==> config.mk <==
export PLATFORM = ihp-sg13g2
export DESIGN_NAME = rule110_sequencer
export DESIGN_NICKNAME = d
export VERILOG_FILES = /design/src/rtl/rule110_pkg.sv /design/src/rtl/rule110_sequencer.sv
export SDC_FILE = /design/constraint.sdc
export NUM_CORES = 1
export LEC_CHECK = 0
export BUFFER_PORTS_ARGS = -buffer_cell sg13g2_buf_4
export CORE_MARGIN = 17
export CORE_UTILIZATION = 40
export DETAILED_ROUTE_END_ITERATION = 12
export PLACE_DENSITY = 0.63
export SYNTH_ARGS = -nofsm -noshare
export SYNTH_HDL_FRONTEND = slang
export SYNTH_SLANG_ARGS = --single-unit
==> constraint.sdc <==
create_clock -name clk -period 1.58 [get_ports clk]
set_clock_uncertainty 0.05 [all_clocks]
set_input_delay 0.316 -clock clk [delete_from_list [all_inputs] [get_ports clk]]
set_output_delay 0.316 -clock clk [all_outputs]
set_load 0.01 [all_outputs]
==> src/rtl/rule110_pkg.sv <==
// Shared types and constants for the Rule 110 array host-side sequencer.
package rule110_pkg;

  typedef enum logic [2:0] {
    S_IDLE,
    S_LOAD,
    S_RUN,
    S_DUMP_ADDR,
    S_DUMP_CAP,
    S_DUMP_OUT
  } seq_state_t;

  localparam logic [1:0] OP_LOAD = 2'b00;
  localparam logic [1:0] OP_RUN  = 2'b01;
  localparam logic [1:0] OP_DUMP = 2'b10;
  localparam logic [1:0] OP_RSVD = 2'b11;

  localparam int CELLS_PER_BLOCK = 8;

endpackage

==> src/rtl/rule110_sequencer.sv <==
// Host-side LOAD/RUN/DUMP controller driving the Rule 110 cell array pins.
// Define RULE110_SEQ_AUTO_DUMP_EN to follow every nonzero RUN with an automatic full DUMP.
module rule110_sequencer
  import rule110_pkg::*;
#(
  parameter int NUM_BLOCKS = 30,
  parameter int ADDR_W     = 6,
  parameter int CNT_W      = 16
) (
  input  logic                       clk,
  input  logic                       reset,
  input  logic                       cmd_valid,
  output logic                       cmd_ready,
  input  logic [1:0]                 cmd_op,
  input  logic [CNT_W-1:0]           cmd_count,
  input  logic                       wr_valid,
  output logic                       wr_ready,
  input  logic [CELLS_PER_BLOCK-1:0] wr_data,
  output logic                       rd_valid,
  input  logic                       rd_ready,
  output logic [CELLS_PER_BLOCK-1:0] rd_data,
  output logic                       rd_last,
  output logic                       ca_we_n,
  output logic                       ca_halt_n,
  output logic [ADDR_W-1:0]          ca_addr,
  output logic [CELLS_PER_BLOCK-1:0] ca_data_in,
  input  logic [CELLS_PER_BLOCK-1:0] ca_data_out,
  output logic                       busy,
  output logic [CNT_W-1:0]           gen_count,
  output logic                       err
);

  // blk needs one extra bit so LOAD can count past the last block
  localparam int BLK_W = ADDR_W + 1;
  localparam logic [BLK_W-1:0] BLK_LAST = BLK_W'(NUM_BLOCKS - 1);
  localparam logic [BLK_W-1:0] BLK_END  = BLK_W'(NUM_BLOCKS);

  seq_state_t                 state_q, state_d;
  logic [BLK_W-1:0]           blk_q, blk_d, blk_inc;
  logic [CNT_W-1:0]           rem_q, rem_d;
  logic                       cmd_ready_d, wr_ready_d, rd_valid_d, rd_last_d;
  logic                       ca_we_n_d, ca_halt_n_d, busy_d, err_d;
  logic [ADDR_W-1:0]          ca_addr_d;
  logic [CELLS_PER_BLOCK-1:0] ca_data_in_d, rd_data_d;
  logic [CNT_W-1:0]           gen_count_d;

  assign blk_inc = blk_q + 1'b1;

  always_comb begin
    state_d      = state_q;
    blk_d        = blk_q;
    rem_d        = rem_q;
    wr_ready_d   = 1'b0;
    rd_valid_d   = rd_valid;
    rd_last_d    = rd_last;
    rd_data_d    = rd_data;
    ca_we_n_d    = 1'b1;
    ca_halt_n_d  = 1'b0;
    ca_addr_d    = ca_addr;
    ca_data_in_d = ca_data_in;
    err_d        = err;
    gen_count_d  = gen_count + {{(CNT_W-1){1'b0}}, ca_halt_n};

    case (state_q)
      S_IDLE: begin
        if (cmd_valid && cmd_ready) begin
          case (cmd_op)
            OP_LOAD: begin
              state_d    = S_LOAD;
              blk_d      = '0;
              wr_ready_d = 1'b1;
            end
            OP_RUN: begin
              state_d     = S_RUN;
              rem_d       = cmd_count;
              ca_halt_n_d = (cmd_count != '0);
            end
            OP_DUMP: begin
              state_d   = S_DUMP_ADDR;
              blk_d     = '0;
              ca_addr_d = '0;
            end
            default: err_d = 1'b1;
          endcase
        end
      end

      // the write pulse lands the cycle after acceptance; LOAD ends one cycle after the last pulse
      S_LOAD: begin
        if (wr_valid && wr_ready) begin
          ca_we_n_d    = 1'b0;
          ca_addr_d    = blk_q[ADDR_W-1:0];
          ca_data_in_d = wr_data;
          blk_d        = blk_inc;
          wr_ready_d   = (blk_q != BLK_LAST);
        end else if (blk_q == BLK_END) begin
          state_d = S_IDLE;
        end else begin
          wr_ready_d = 1'b1;
        end
      end

      // rem counts halt-high cycles still owed, including the current one
      S_RUN: begin
        if (rem_q > CNT_W'(1)) begin
          rem_d       = rem_q - 1'b1;
          ca_halt_n_d = 1'b1;
        end else begin
`ifdef RULE110_SEQ_AUTO_DUMP_EN
          if (rem_q == CNT_W'(1)) begin
            state_d   = S_DUMP_ADDR;
            blk_d     = '0;
            ca_addr_d = '0;
          end else begin
            state_d = S_IDLE;
          end
`else
          state_d = S_IDLE;
`endif
        end
      end

      S_DUMP_ADDR: state_d = S_DUMP_CAP;

      S_DUMP_CAP: begin
        rd_data_d  = ca_data_out;
        rd_valid_d = 1'b1;
        rd_last_d  = (blk_q == BLK_LAST);
        state_d    = S_DUMP_OUT;
      end

      S_DUMP_OUT: begin
        if (rd_ready) begin
          rd_valid_d = 1'b0;
          rd_last_d  = 1'b0;
          if (blk_q == BLK_LAST) begin
            state_d = S_IDLE;
          end else begin
            blk_d     = blk_inc;
            ca_addr_d = blk_inc[ADDR_W-1:0];
            state_d   = S_DUMP_ADDR;
          end
        end
      end

      default: state_d = S_IDLE;
    endcase

    cmd_ready_d = (state_d == S_IDLE);
    busy_d      = (state_d != S_IDLE);
  end

  always_ff @(posedge clk) begin
    if (reset) begin
      state_q    <= S_IDLE;
      blk_q      <= '0;
      rem_q      <= '0;
      cmd_ready  <= 1'b0;
      wr_ready   <= 1'b0;
      rd_valid   <= 1'b0;
      rd_last    <= 1'b0;
      ca_we_n    <= 1'b1;
      ca_halt_n  <= 1'b0;
      ca_addr    <= '0;
      ca_data_in <= '0;
      busy       <= 1'b0;
      gen_count  <= '0;
      err        <= 1'b0;
    end else begin
      state_q    <= state_d;
      blk_q      <= blk_d;
      rem_q      <= rem_d;
      cmd_ready  <= cmd_ready_d;
      wr_ready   <= wr_ready_d;
      rd_valid   <= rd_valid_d;
      rd_last    <= rd_last_d;
      ca_we_n    <= ca_we_n_d;
      ca_halt_n  <= ca_halt_n_d;
      ca_addr    <= ca_addr_d;
      ca_data_in <= ca_data_in_d;
      busy       <= busy_d;
      gen_count  <= gen_count_d;
      err        <= err_d;
    end
  end

  always_ff @(posedge clk) begin
    rd_data <= rd_data_d;
  end

endmodule

==> flow_summary.toml <==
[outcome]
status = "complete, but fails checks"
violations = "max-fanout violations"

[timing]
fmax_mhz = 694
hold_viol = 0
tns_ns = 0
setup_ws_ns = 0.139
slew_headroom_pct = 85.4
grt_setup_unrepaired = "false"
slew_viol_final = 0
setup_violations = 0
timing.final.crit_share_pct = 91.2
worst_pin_slew_ns = 0.366
period_minus_slack_ns = 1.44
drv_fanout = 1

[layout]
drive_above_1_share_pct = 17.9
n_antenna_cell = 0
n_fill_cell = 1059
nets = 697
fin_cells = 664
final_common_cell = "buf_4"
area_growth_pct = 29.3
finish.utilization_pct = 54.0
final_cell_mix = "buf_4, dfrbpq_1, tiehi"

[placement]
place.gp.congestion = 0.479
dp_cells = 638
place_ws_ns = -0.0180
port_buffers = 84
dp_hpwl_um = 12500

[yosys]
synthMuxAreaShare_pct = 5.74
synth.cell_area_sq_um = 7580
synthCells = 472
synthSimpleGateAreaFrac_pct = 27.3
ys_ff_latch = 72
synth_compound_area_share_pct = 11.5
yosysWarningCount = 1
synth_comb_area_leader = "simple AND/OR/NAND/NOR gates"
postSynthAreaPerCell_sq_um = 16.1
synth-xor-area-share_pct = 3.64
ys_types = 34
ys_seq_area_share_pct = 46.5

[critical_path]
worstSetupEndpointType = "register"
path_class = "register to register"
path_max_fanout = 8
worstPathRequired_ns = 1.75
worstSetupStartpointType = "register"
arrival_ns = 1.61

[clocking]
path_clk_slew_ns = 0.03
clock-sinks = 72
cts-buffers-inserted = 17
htreeDepth = 4
tritoncts = "built"
ctsHoldBuffers = 0
clk_latency_ns = 0.33
root_buffer = "buf_4"
cts_buffer_depth = 2

[route]
first_iter_violations = 234
ant_nets = 0
drcViolationCount = 0
wire_per_inst_um = 23.7
via_per_inst = 5.59
first_pass_iters = 4
vias = 3715
drt_wl_total_um = 15700

[global_route]
grt_pass1_wl_um = 25000
grt_pass1_vias = 3893
grt-ovfl-total = 0
grt_max_degree = 17
antenna_found_initial = 0
grt_usage_pct = 7.38

[die]
die-width_um = 172
core-area_sq_um = 18200
rows = 35
pin_count = 85
die-area_sq_um = 29500
start_util_pct = 41.8
die_y_um = 172
tap_cells = 0

[pwr]
p_total_uw = 4380
ir_drop_mv = 6.83
power.density_nw_per_um2 = 446
p_leak_uw = 0.572

[job]
maxCapViolCount = 0

[min_path]
min_path_type = "input pin to register"
==> synthesized netlist by cell type <==
cell,n,area (sq um)
buf_4,6,87.1
xor2_1,12,174
nand2b_1,12,109
nor4_2,4,87.1
or2_1,3,27.2
or3_1,3,38.1
a21oi_1,26,236
and4_1,4,58.1
xnor2_1,7,102
inv_1,14,76.2
or4_1,6,87.1
nor2b_1,17,154
nor4_1,14,152
o21ai_1,31,281
nor2b_2,1,12.7
and2_1,7,63.5
tiehi,1,7.26
nor2_1,36,261
mux2_1,24,435
nand4_1,15,163
buf_1,22,160
nand2_1,47,341
a221oi_1,6,87.1
nor3_1,14,127
nor3_2,2,32.7
a21o_1,11,140
nor2_2,1,10.9
and3_1,3,38.1
a22oi_1,9,97.6
buf_2,8,72.6
nand3b_1,5,63.5
nand3_1,27,245
dfrbpq_1,72,3530
a21oi_2,2,29.0
==> area by class of cell <==
class                   instances  area (sq um)  share of cell area [%]
flip-flops and latches         72          3530                    36.0
multi-input cells             349          3660                    37.3
clock buffers                  17           392                    4.00
tie cells                      72           523                    5.33
clock inverters                 8          43.5                   0.444
repair buffers                132          1590                    16.2
inverters                      14          76.2                   0.777
==> metrics by stage <==
step	hold WS [ns]	cell area (sq um)
2_1_floorplan	0.235	8100
3_3_place_gp	0.240	9360
3_5_place_dp	0.243	9360
4_1_cts	0.0906	9790
5_1_grt	0.0737	9810
6_report	0.104	9810
==> power breakdown <==
group / internal [uW] / switching (uW)
registers: 2560 / 31.0
logic: 230 / 263
clock network: 777 / 516
==> flip-flops by register name, summed over array words and instances (netlist names) <==
name and cells:
ca_addr 6, wr_ready 1, gen_count 16, busy 1, rd_data 8, rd_last 1
rd_valid 1, err 1, state_q 3, ca_data_in 8, rem_q 16, ca_we_n 1
ca_halt_n 1, cmd_ready 1, blk_q 7
==> worst max-delay path, cell delays in order, from the launching register on <==
cell	delay [ns]
dfrbpq_1	0.22
nor4_2	0.24
nand3_1	0.11
buf_2	0.11
o21ai_1	0.16
buf_2	0.18
a221oi_1	0.12
a21o_1	0.13
==> repair_timing <==
item                       CTS  global route
setup buffers                0             1
setup endpoints to repair    0            11
resized for setup            0             1
==> path summary, 6_finish.rpt <==
check                startpoint             to  slack, ns  cells past startpoint
hold / removal       wr_data[2]  ca_data_in[2]       0.10                      3
hold reg to reg   ca_data_in[2]  ca_data_in[2]       0.25                      2
setup reg to reg       rem_q[5]       rem_q[6]       0.14                      7
setup / recovery       rem_q[5]       rem_q[6]       0.14                      7
==> logic make-up after synthesis <==
family,count (synthesis)
AND/OR/NAND/NOR,221
flip-flops,72
multiplexers,24
buffers and inverters,50
AO/OA/AOI/OAI,85
other,1
XOR/XNOR,19
==> metal layers <==
metal	global-route usage, %	routed length, um
Metal5	0	0
Metal2	18.4	8580
Metal4	0.0923	271
Metal3	11.7	6880
Power figures use the tool's default switching activity.
